### src/rtl/digit_scan_ctrl.sv
// Scan controller for a binary-to-one-hot digit decoder: steps sel through 2**N
// positions with a DIV-cycle enabled dwell and BLANK cycles of blanking between positions.
module digit_scan_ctrl #(
  parameter int N     = 2,
  parameter int W     = 4,
  parameter int DIV   = 4,
  parameter int BLANK = 1
) (
  input  logic                  clk,
  input  logic                  rst,
  input  logic                  run,
  input  logic [W*(2**N)-1:0]   digits,
  output logic [N-1:0]          sel,
  output logic                  en,
  output logic [W-1:0]          dout,
  output logic                  wrap
);

  localparam int MAXC = (DIV > BLANK) ? DIV : BLANK;
  localparam int CW   = (MAXC > 1) ? $clog2(MAXC) : 1;
  localparam logic [CW-1:0] DIV_LAST = CW'(DIV - 1);
  localparam logic [CW-1:0] BLK_LAST = (BLANK > 0) ? CW'(BLANK - 1) : '0;
  localparam logic [N-1:0]  SEL_LAST = '1;

  typedef enum logic [1:0] {
    S_IDLE = 2'd0,
    S_ON   = 2'd1,
    S_BLK  = 2'd2
  } state_t;

  state_t         state_q, state_d;
  logic [N-1:0]   sel_q, sel_d;
  logic [CW-1:0]  cnt_q, cnt_d;
  logic           en_q, en_d;
  logic           wrap_q, wrap_d;
  logic [W-1:0]   dout_q, dout_d;

  // Next-state logic; en/wrap/dout are computed for the state being entered so they register cleanly.
  always_comb begin
    state_d = state_q;
    sel_d   = sel_q;
    cnt_d   = cnt_q;
    en_d    = 1'b0;
    wrap_d  = 1'b0;
    case (state_q)
      S_IDLE: begin
        cnt_d = '0;
        if (run) begin
          state_d = S_ON;
          en_d    = 1'b1;
        end else begin
          state_d = S_IDLE;
        end
      end
      S_ON: begin
        if (!run) begin
          state_d = S_IDLE;
          cnt_d   = '0;
        end else if (cnt_q == DIV_LAST) begin
          sel_d  = sel_q + N'(1);
          cnt_d  = '0;
          wrap_d = (sel_q == SEL_LAST);
          // The select advances on the same edge that enables blanking, never while enabled.
          if (BLANK > 0) begin
            state_d = S_BLK;
          end else begin
            en_d = 1'b1;
          end
        end else begin
          cnt_d = cnt_q + CW'(1);
          en_d  = 1'b1;
        end
      end
      S_BLK: begin
        if (!run) begin
          state_d = S_IDLE;
          cnt_d   = '0;
        end else if (cnt_q == BLK_LAST) begin
          state_d = S_ON;
          cnt_d   = '0;
          en_d    = 1'b1;
        end else begin
          cnt_d = cnt_q + CW'(1);
        end
      end
      default: begin
        state_d = S_IDLE;
        sel_d   = '0;
        cnt_d   = '0;
      end
    endcase
    dout_d = digits[W*sel_d +: W];
  end

  // State and output registers.
  always_ff @(posedge clk or posedge rst) begin
    if (rst) begin
      state_q <= S_IDLE;
      sel_q   <= '0;
      cnt_q   <= '0;
      en_q    <= 1'b0;
      wrap_q  <= 1'b0;
      dout_q  <= '0;
    end else begin
      state_q <= state_d;
      sel_q   <= sel_d;
      cnt_q   <= cnt_d;
      en_q    <= en_d;
      wrap_q  <= wrap_d;
      dout_q  <= dout_d;
    end
  end

  assign sel  = sel_q;
  assign en   = en_q;
  assign dout = dout_q;
  assign wrap = wrap_q;

endmodule

### config.mk
export PLATFORM = ihp-sg13g2
export DESIGN_NAME = digit_scan_ctrl
export DESIGN_NICKNAME = d
export VERILOG_FILES = /design/src/rtl/digit_scan_ctrl.sv
export SDC_FILE = /design/constraint.sdc
export NUM_CORES = 1
export LEC_CHECK = 0
export BUFFER_PORTS_ARGS = -buffer_cell sg13g2_buf_2
export CAP_MARGIN = 20
export CORE_AREA = 17 17 80 83
export DETAILED_ROUTE_END_ITERATION = 10
export DIE_AREA = 0 0 97 100
export GPL_TIMING_DRIVEN = 0
export HOLD_SLACK_MARGIN = 0.1
export SETUP_SLACK_MARGIN = 0.3
export SLEW_MARGIN = 15
export SYNTH_ARGS = -nofsm -noshare
export SYNTH_HDL_FRONTEND = slang
export SYNTH_SLANG_ARGS = --single-unit
### constraint.sdc
create_clock -name clk -period 2.2 [get_ports clk]
set_input_delay 0.11 -clock clk [delete_from_list [all_inputs] [get_ports clk]]
set_output_delay 0.11 -clock clk [all_outputs]
set_load 0.02 [all_outputs]
# ---- Word level (Yosys, flattened, before mapping)
# Index checks and enable logic that the tools add are counted.
dict set report totals {
  register_bits 12
  inputBits 19
}
dict set report classes {
  eq_ne 6
  reduce_logical 4
  muxes 23
  n_addsub 2
  shifts 1
}
# cell count
set op_table {}
lappend op_table {{2-to-1 mux 2 bit} 10}
lappend op_table {{variable part select 16 x 5 -> 4 bit} 1}
lappend op_table {{2-to-1 mux 1 bit} 9}
lappend op_table {{one-hot mux 2 bit (2 select lines)} 2}
lappend op_table {{== test 2 bit, second input constant} 3}
lappend op_table {{inequality test 3 bit, second input constant} 2}
lappend op_table {{one-hot mux 2 bit (3 select lines)} 1}
lappend op_table {{adder 2 x 1 -> 2 bit, second input constant} 2}
lappend op_table {{zero test 2 bit} 2}
lappend op_table {{one-hot mux 1 bit (3 select lines)} 1}
lappend op_table {{== test 2 x 1 -> 1 bit, second input constant} 1}
lappend op_table {{AND reduction 2 bit} 1}
lappend op_table {{OR reduction 2 bit} 1}

# ---- Depth between registers and ports, before layout
# Gate-level depths: netlist of the first run.
dict set report depth {
  ltp_word 5
  mapped_depth 5
}

# ---- Worst setup path after synthesis of the first run
# No wires, ideal clock.
dict set report synth_path {
  path_type {register to register}
  start {register cnt_q[1]}
  end {register dout_q[0] (netlist: dout[0])}
  arrival_ns 0.832
  stages_incl_launch_ff 6
  t_required_ns 2.077
  slack_ns 1.246
  setup_ns 0.123
  path_cell_list {dfrbpq_1 -> nand3_1 -> or3_1 -> nand3_1 -> buf_8 -> mux4_1}
}
dict set report synth_via {
  elab_chain_len 5
}
# element line
set synth_rtl {}
lappend synth_rtl {{start: declaration} 33} ;# logic [CW-1:0] cnt_q, cnt_d;
lappend synth_rtl {{start signal: assignment} 107} ;# cnt_q <= cnt_d;
lappend synth_rtl {{== test 2 bit} 59} ;# end else if (cnt_q == DIV_LAST) begin
lappend synth_rtl {{2-to-1 mux 2 bit} 59}
lappend synth_rtl {{2-to-1 mux 2 bit} 56} ;# if (!run) begin
lappend synth_rtl {{one-hot mux 2 bit (2 select lines)} 45} ;# case (state_q)
lappend synth_rtl {{via sel_d[0]} 32} ;# logic [N-1:0] sel_q, sel_d;
lappend synth_rtl {{variable part select 16 x 5 -> 4 bit} 92} ;# dout_d = digits[W*sel_d +: W];
lappend synth_rtl {{via dout_d[0]} 36} ;# logic [W-1:0] dout_q, dout_d;
lappend synth_rtl {{end signal: assignment} 110} ;# dout_q <= dout_d;
lappend synth_rtl {{end: declaration} 36}
# The timed path passes the listed nets, and every way through them passes these cells.
# A chain may end at the register's enable or synchronous reset.

# ---- Worst setup path in the final report of the first run
dict set report layout_path {
  start {register cnt_q[1]}
  end {register dout_q[0] (netlist: dout[0])}
}
dict set report layout_via {
  elab_chain_len 5
}
# element line
set layout_rtl {}
lappend layout_rtl {{== test 2 bit} 59}
lappend layout_rtl {{2-to-1 mux 2 bit} 59}
lappend layout_rtl {{2-to-1 mux 2 bit} 56}
lappend layout_rtl {{one-hot mux 2 bit (2 select lines)} 45}
lappend layout_rtl {{variable part select 16 x 5 -> 4 bit} 92}
lappend layout_rtl {{via dout_d[0]} 36}
# The timed path passes the listed nets, and every way through them passes these cells.

==> results_dict.tcl, run 1 <==
set metrics [dict create \
    ys_seq_area_frac 0.5567 \
    final_cells 81 \
    yosys_warnings 1 \
    slew_headroom 0.9087 \
    cp-start-kind "register" \
    synth_compound_area_frac 0.07388 \
    ys_ff_latch 12 \
    rsz0062_at_grt "no" \
    sw_frac_of_total 0.1498 \
    yosys.area_share.xor_xnor 0.01375 \
    io_buffers 26 \
    dr_total_vias 449 \
    clockBufferDepth 2 \
    initial_core_util 0.2798 \
    fin_util 0.3534 \
    grt_max_degree 9 \
    num_tap_cells 0 \
    synth-main-ff-cell "dfrbpq_1" \
    wire_per_inst_um 26.65 \
    core-area_um2 3774 \
    synth_area_leaders "dfrbpq_1 (56%), mux4_1 (14%), a21oi_1 (3.4%)" \
    min_path_type "in2reg" \
    wl_mm 2.159 \
    p_per_area_nw_per_um2 298.7 \
    final_layout_size_suffix_gt1_frac 0.3951 \
    ant_nets 0 \
    combPwrFrac 0.085 \
    num_rows 16 \
    finalWorstSetupSlack_ps 1131 \
    ios 27 \
    crit_type "reg2reg" \
    worst_slew_pin_slew_ps 229.0 \
    yosysTopAreaCell "dfrbpq_1" \
    yosysMostFrequentCell "dfrbpq_1" \
    end_kind "register" \
    cts_buffers 3 \
    outcome "complete, no violations" \
    synth_common_cells "dfrbpq_1 (12), inv_1 (6), nor2_1 (5), a21oi_1 (4), mux4_1 (4)" \
    gp_congestion 0.5583 \
    cts_tree "done" \
    p_leak_uw 0.1539 \
    antenna_found_initial 0 \
    clk_latency_ps 160 \
    syn_area_per_cell_um2 21.12 \
    synthSimpleGateAreaFrac 0.1495 \
    place_ws_ps 1140 \
    syn-instance-count 50 \
    dp_hpwl_mm 1.810 \
    synthesis.area_um2 1056 \
    finalHoldViolations 0 \
    cts_hold_buf 0 \
    path_clk_slew_ps 60 \
    first_pass_iters 4 \
    fillers 271 \
    dieHeight_um 100 \
    switchingPower_uw 59.66 \
    clock.fmax_mhz 935.4 \
    grt_pass1_wl_mm 3.326 \
    sequentialPowerShare 0.746 \
    cts_root_buffer "buf_2" \
    drv_fanout 0 \
    peakVddDrop_uv 1123 \
    drt_iter0_markers 7 \
    path_max_fanout 8 \
    finalCriticalPeriod_ps 1069 \
    fin_crit_sh 0.4859 \
    grt_usage 0.03365 \
    drcViolationCount 0 \
    dp_cells 78 \
    p_int_uw 338.5 \
    finalClockSkew_ps 1.884 \
    cp_data_required_time_ps 2250 \
    synth_top_area_share 0.5567 \
    setup_viol_count_final 0 \
    crit_arrival_ps 1120 \
    die_x_um 97 \
    h-tree-depth 1 \
    setup-tns-final_ps 0 \
    drv_cap 0 \
    clkPwrFrac 0.168 \
    cts_sinks 12 \
    synth_comb_area_leader "simple AND/OR/NAND/NOR gates" \
    diodes 0 \
    syn_to_final_growth_pct 26.29 \
    overflow 0 \
    fin_hold_ws_ps 161.2 \
    avgViaCountPerCell 5.543 \
    post-cts-setup-buffers 0 \
    synth_cell_types 18 \
    post_cts_resized 0 \
    slew_viol_final 0 \
    fp.dieArea_um2 9700 \
    grt_pass1_vias 530 \
    synth_fp_nets 69 \
    nets 102 \
    synthMuxAreaShare 0.1443 \
]
placed cells by master, fill, tap and decap left out:
master    netlist  final
or3_1           1      1
a221oi_1        1      1
xor2_1          1      1
o21ai_1         3      3
nand4_1         1      1
nand2_1         1      1
nor2b_1         1      1
mux4_1          4      4
buf_1           0      2
inv_1           6      6
a21oi_1         4      4
nand3_1         3      3
dfrbpq_1       12     12
nor3_1          3      3
buf_8           1      1
nor2_1          5      5
nand3b_1        1      1
nand2b_2        1      1
buf_2           1     30
flip-flops by register name, summed over array words and instances, names as in the netlist:
register and flops:
dout 4, wrap 1, state_q 2, sel 2, cnt_q 2, en 1
final cells by class:
type,count,area [um^2],area share
flip-flops and latches,12,587.9,0.4408
repair buffers,28,250.4,0.1878
inverters,6,32.66,0.02449
plain buffers,2,32.66,0.02449
clock buffers,3,27.22,0.02041
multi-input cells,30,402.8,0.3020
worst max-delay path, stage by stage (launching register included):
cell and delay (ps):
dfrbpq_1 280, nand4_1 210, a221oi_1 180, buf_2 140
mux4_1 150
power groups by stage:
stage               Clock (uW)  Combinational (uW)  Sequential (uW)
CTS                       69.5                34.5              297
finish                    67.1                33.9              297
global route              77.9                37.2              297
detailed placement           0                34.4              302
global placement             0                33.0              302
floorplan                    0                11.8              305
cell families (layout without fill, tap and decap cells):
group / after synthesis / after routing
AND/OR/NAND/NOR: 17 / 17
multiplexers: 4 / 4
flip-flops: 12 / 12
buffers and inverters: 8 / 39
AO/OA/AOI/OAI: 8 / 8
XOR/XNOR: 1 / 1
stage by stage:
step / power, uW / cell area (um^2)
after floorplan: 316.4 / 1056
after CTS: 401.1 / 1334
after global placement: 334.5 / 1292
final: 398.3 / 1334
after detailed placement: 336.4 / 1306
after global routing: 412.3 / 1334
metal layers:
layer	track usage	vias up	routed length, um
Metal5	0	-	0
Metal4	0	0	6
Metal3	0.05507	2	1038
Metal2	0.08364	194	1113
Metal1	-	253	-
worst paths after layout:
kind                       startpoint         end  slack (ps)  cells past startpoint
max                          cnt_q[1]     dout[0]        1130                      4
min                               run        wrap         160                      3
max reg2reg                  cnt_q[1]     dout[0]        1130                      4
min reg2reg                    sel[1]        wrap         330                      2
max in group asynchronous         rst  state_q[0]        1770                      3
min in group asynchronous         rst     dout[3]         290                      3
No activity file was read; power rests on OpenSTA's default activity.
==> run 2: changes to the inputs <==
- clock period: 2.2 -> 0.9 ns (I/O delays scaled with it)
==> results_dict.tcl, run 2 (same netlist as run 1, synthesis figures left out) <==
set metrics [dict create \
    min_path_type "in2reg" \
    diodes 0 \
    drt_iter0_markers 41 \
    gp_congestion 0.5583 \
    wl_mm 2.592 \
    finalCriticalPeriod_ps 968.2 \
    fp.dieArea_um2 9700 \
    final_layout_size_suffix_gt1_frac 0.4948 \
    antenna_found_initial 0 \
    place_ws_ps -86.74 \
    drv_cap 0 \
    cts_buffers 3 \
    largest_reg_flops 4 \
    drcViolationCount 0 \
    die_x_um 97 \
    p_per_area_nw_per_um2 645.3 \
    dp_cells 78 \
    drv_fanout 0 \
    finalHoldViolations 0 \
    ant_nets 0 \
    final_area_um2 1573 \
    final_cells 97 \
    slew_viol_final 0 \
    syn_to_final_growth_pct 48.97 \
    nets 117 \
    finalClockSkew_ps 1.593 \
    worst_slew_pin_slew_ps 235.6 \
    end_kind "register" \
    num_rows 16 \
    fin_hold_ws_ps 95.66 \
    outcome "complete, but fails checks" \
    grt_pass1_vias 590 \
    finalWorstSetupSlack_ps -68.25 \
    initial_core_util 0.2798 \
    setup-tns-final_ps -267.2 \
    layout_common_cells "buf_2 (31), buf_1 (11), dfrbpq_1 (7)" \
    avgViaCountPerCell 5.742 \
    placed_area_um2 1314 \
    grt_max_degree 9 \
    ios 27 \
    slew_headroom 0.9060 \
    dieHeight_um 100 \
    fillers 227 \
    wire_per_inst_um 26.72 \
    cts_tree "done" \
    clockBufferDepth 2 \
    peakVddDrop_uv 5462 \
    rsz0062_at_grt "yes" \
    first_pass_iters 4 \
    grt_pass1_wl_mm 3.945 \
    overflow 0 \
    p_leak_uw 0.1498 \
    grt_usage 0.03911 \
    clock.fmax_mhz 1033 \
    clk_latency_ps 160 \
    violations "negative setup slack" \
    cts_root_buffer "buf_2" \
    fin_crit_sh 1.076 \
    core-area_um2 3774 \
    dr_total_vias 557 \
    crit_type "reg2reg" \
    cp_data_required_time_ps 950 \
    crit_arrival_ps 1020 \
    io_buffers 26 \
    h-tree-depth 1 \
    cts_hold_buf 2 \
    cp-start-kind "register" \
    path_clk_slew_ps 70 \
    dp_hpwl_mm 1.791 \
    setup_viol_count_final 5 \
    final_common_cell "buf_2" \
    path_max_fanout 5 \
    cts_sinks 12 \
    num_tap_cells 0 \
]
## run 2: cell types whose count changed in the layout (fill, tap and decap cells not counted), moves of 2 or more
| cell | delta |
|---|---|
| dlygate4sd3_1 | +2 |
| dfrbpq_1 | -5 |
| nor3_1 | -2 |
| buf_8 | +4 |
| buf_1 | +9 |
| dfrbpq_2 | +5 |
| nor3_2 | +2 |
## run 2: final timing paths
| check | from | endpoint | slack [ps] | cells past startpoint |
|---|---|---|---|---|
| min in group asynchronous | rst | dout[3] | 240 | 3 |
| hold reg to reg | sel[1] | wrap | 360 | 2 |
| max in group asynchronous | rst | en | 530 | 3 |
| hold / removal | run | cnt_q[0] | 100 | 3 |
| setup reg to reg | sel[0] | dout[1] | -70 | 4 |
| setup / recovery | sel[0] | dout[1] | -70 | 4 |
## run 2: power breakdown
part / internal, uW / switching, uW / total (uW)
Sequential: 720 / 7.81 / 727
Clock: 79.0 / 103 / 182
Combinational: 56.5 / 49.1 / 106
Total: 855 / 160 / 1020
## run 2: critical path, stage by stage, from the launching register on
cell and delay (ps):
dfrbpq_2 210, nand4_1 200, a221oi_1 170, buf_2 140, mux4_1 140
## run 2: area by class of cell
| class | count | area (um^2) | share of cell area |
|---|---|---|---|
| flip-flops and latches | 12 | 596.9 | 0.3795 |
| multi-input cells | 30 | 430.0 | 0.2734 |
| repair buffers | 43 | 444.5 | 0.2826 |
| plain buffers | 2 | 32.66 | 0.02076 |
| clock buffers | 4 | 34.47 | 0.02191 |
| inverters | 6 | 34.47 | 0.02191 |
## run 2: metrics by stage
stage / util / total power, uW
5_1_grt: 0.4168 / 1051
2_1_floorplan: - / 775.8
4_1_cts: 0.3986 / 1011
3_5_place_dp: 0.3481 / 824.3
3_3_place_gp: 0.3442 / 819.9
6_report: 0.4168 / 1015
## run 2: timing repair
action                                  CTS  global route
pin swaps                                 5             4
hold endpoints to repair                  2             1
endpoints found under the setup margin   12            13
gates resized for setup                   9             6
setup buffers                             9             4
## run 2: per-layer routing
layer	GRT usage	wire, um	vias up
Metal1	-	-	288
Metal3	0.05925	1209	16
Metal2	0.1039	1322	253
Metal5	0	0	-
Metal4	0	61	0
==> run 3: changes to the inputs <==
- PLACE_DENSITY_LB_ADDON: unset -> 0.08
- clock period: 0.9 -> 0.8 ns (I/O delays scaled with it)
==> results_dict.tcl, run 3 (same netlist as run 1, synthesis figures left out) <==
set metrics [dict create \
    peakVddDrop_uv 6178 \
    min_path_cells 3 \
    final_layout_size_suffix_gt1_frac 0.5109 \
    p_per_area_nw_per_um2 707.2 \
    fin_hold_ws_ps 121.6 \
    nets 112 \
    cts_root_buffer "buf_2" \
    wl_mm 2.390 \
    sequentialPowerShare 0.714 \
    num_rows 16 \
    drt_iter0_markers 37 \
    wl_metal2_mm 1.389 \
    crit_type "reg2reg" \
    cts_sinks 12 \
    min_path_type "in2reg" \
    end_kind "register" \
    p_int_uw 976.9 \
    layout_common_cells "buf_2 (23), buf_8 (10), buf_1 (10)" \
    io_buffers 26 \
    num_tap_cells 0 \
    avgViaCountPerCell 5.620 \
    fin_crit_sh 1.218 \
    initial_core_util 0.2798 \
    setup_viol_count_final 5 \
    path_clk_slew_ps 70 \
    outcome "complete, but fails checks" \
    first_pass_iters 3 \
    clockBufferDepth 2 \
    ant_nets 0 \
    setup-tns-final_ps -793.1 \
    fin_util 0.4317 \
    fp.dieArea_um2 9700 \
    drcViolationCount 0 \
    rsz0062_at_grt "yes" \
    critPathMaxStageDelay_ps 210 \
    drv_cap 0 \
    cp_data_required_time_ps 860 \
    finalCriticalPeriod_ps 974.7 \
    overflow 0 \
    clkPwrFrac 0.175 \
    clock.fmax_mhz 1026 \
    cp-start-kind "register" \
    ios 27 \
    antenna_found_initial 0 \
    syn_to_final_growth_pct 54.30 \
    finalClockSkew_ps 8.166 \
    largest_reg_flops 4 \
    final_common_cell "buf_2" \
    dr_total_vias 517 \
    fillers 235 \
    cts_buffers 3 \
    wl_metal4_um 14 \
    grt_pass1_wl_mm 3.708 \
    finalHoldViolations 0 \
    cts_tree "done" \
    worst_slew_pin_slew_ps 219.3 \
    switchingPower_uw 175.3 \
    slew_headroom 0.9125 \
    die_x_um 97 \
    grt_max_degree 9 \
    dr_wl_metal3_um 985 \
    grt_pass1_vias 560 \
    wire_per_inst_um 25.98 \
    h-tree-depth 1 \
    rr_worst_depth 4 \
    combPwrFrac 0.111 \
    grt_usage 0.03610 \
    p_leak_uw 0.1467 \
    finalWorstSetupSlack_ps -174.7 \
    sw_frac_of_total 0.1521 \
    gp_congestion 0.4531 \
    crit_arrival_ps 1030 \
    diodes 0 \
    slew_viol_final 0 \
    drv_fanout 0 \
    dieHeight_um 100 \
    dp_hpwl_mm 1.814 \
    core-area_um2 3774 \
    slowest_stage "dfrbpq_2" \
    violations "negative setup slack" \
    path_max_fanout 5 \
    clk_latency_ps 170 \
    crit_chain "nand4_1, a221oi_1, buf_2, mux4_1" \
]
-- run 3: repair_timing --
action	4_1_cts	5_1_grt
setup buffers	9	1
resized for setup	9	11
pin swaps	7	2
endpoints found under the setup margin	15	20
hold buffers	0	0
-- run 3: final cells by class --
class	instances	area (um^2)	area share
multi-input cells	30	435.5	0.2673
inverters	6	32.66	0.02004
clock buffers	4	34.47	0.02116
plain buffers	2	32.66	0.02004
repair buffers	38	495.3	0.3040
flip-flops and latches	12	598.8	0.3675
-- run 3: layer usage --
| metal | global-route usage | part of all wire |
|---|---|---|
| Metal2 | 0.09750 | 0.58 |
| Metal3 | 0.05241 | 0.41 |
| Metal4 | 0.001598 | 0.0059 |
| Metal5 | 0 | 0 |
-- run 3: worst paths after layout --
| check | endpoint | startpoint | slack [ps] |
|---|---|---|---|
| min in group asynchronous | sel[0] | rst | 220 |
| max in group asynchronous | en | rst | 440 |
| setup / recovery | dout[1] | cnt_q[1] | -170 |
| hold reg to reg | wrap | sel[1] | 360 |
| hold / removal | cnt_q[1] | run | 120 |
| setup reg to reg | dout[1] | cnt_q[1] | -170 |
-- run 3: stage by stage --
stage	area [um^2]	total power, uW	cells	worst slack [ps]
after global routing	1629	1183	92	-220.5
after detailed placement	1315	927.4	78	-198.1
final	1629	1152	92	-174.7
after floorplan	1065	874.0	50	-109.7
after CTS	1493	1130	91	-165.9
after global placement	1301	924.2	76	-193.7
-- run 3: power groups by stage --
| stage | clock network [uW] | logic [uW] | registers (uW) |
|---|---|---|---|
| 2_1_floorplan | 0 | 32.6 | 841 |
| 3_3_place_gp | 0 | 89.7 | 834 |
| 3_5_place_dp | 0 | 93.1 | 834 |
| 4_1_cts | 203 | 108 | 819 |
| 5_1_grt | 222 | 138 | 823 |
| 6_report | 202 | 128 | 823 |
-- run 3: critical path: cells and delay by family, from the launching register on --
| kind | cells | cell delay [ps] |
|---|---|---|
| compound gates | 1 | 180 |
| buf+inv | 1 | 150 |
| flops | 1 | 210 |
| mux | 1 | 150 |
| simple gates | 1 | 180 |
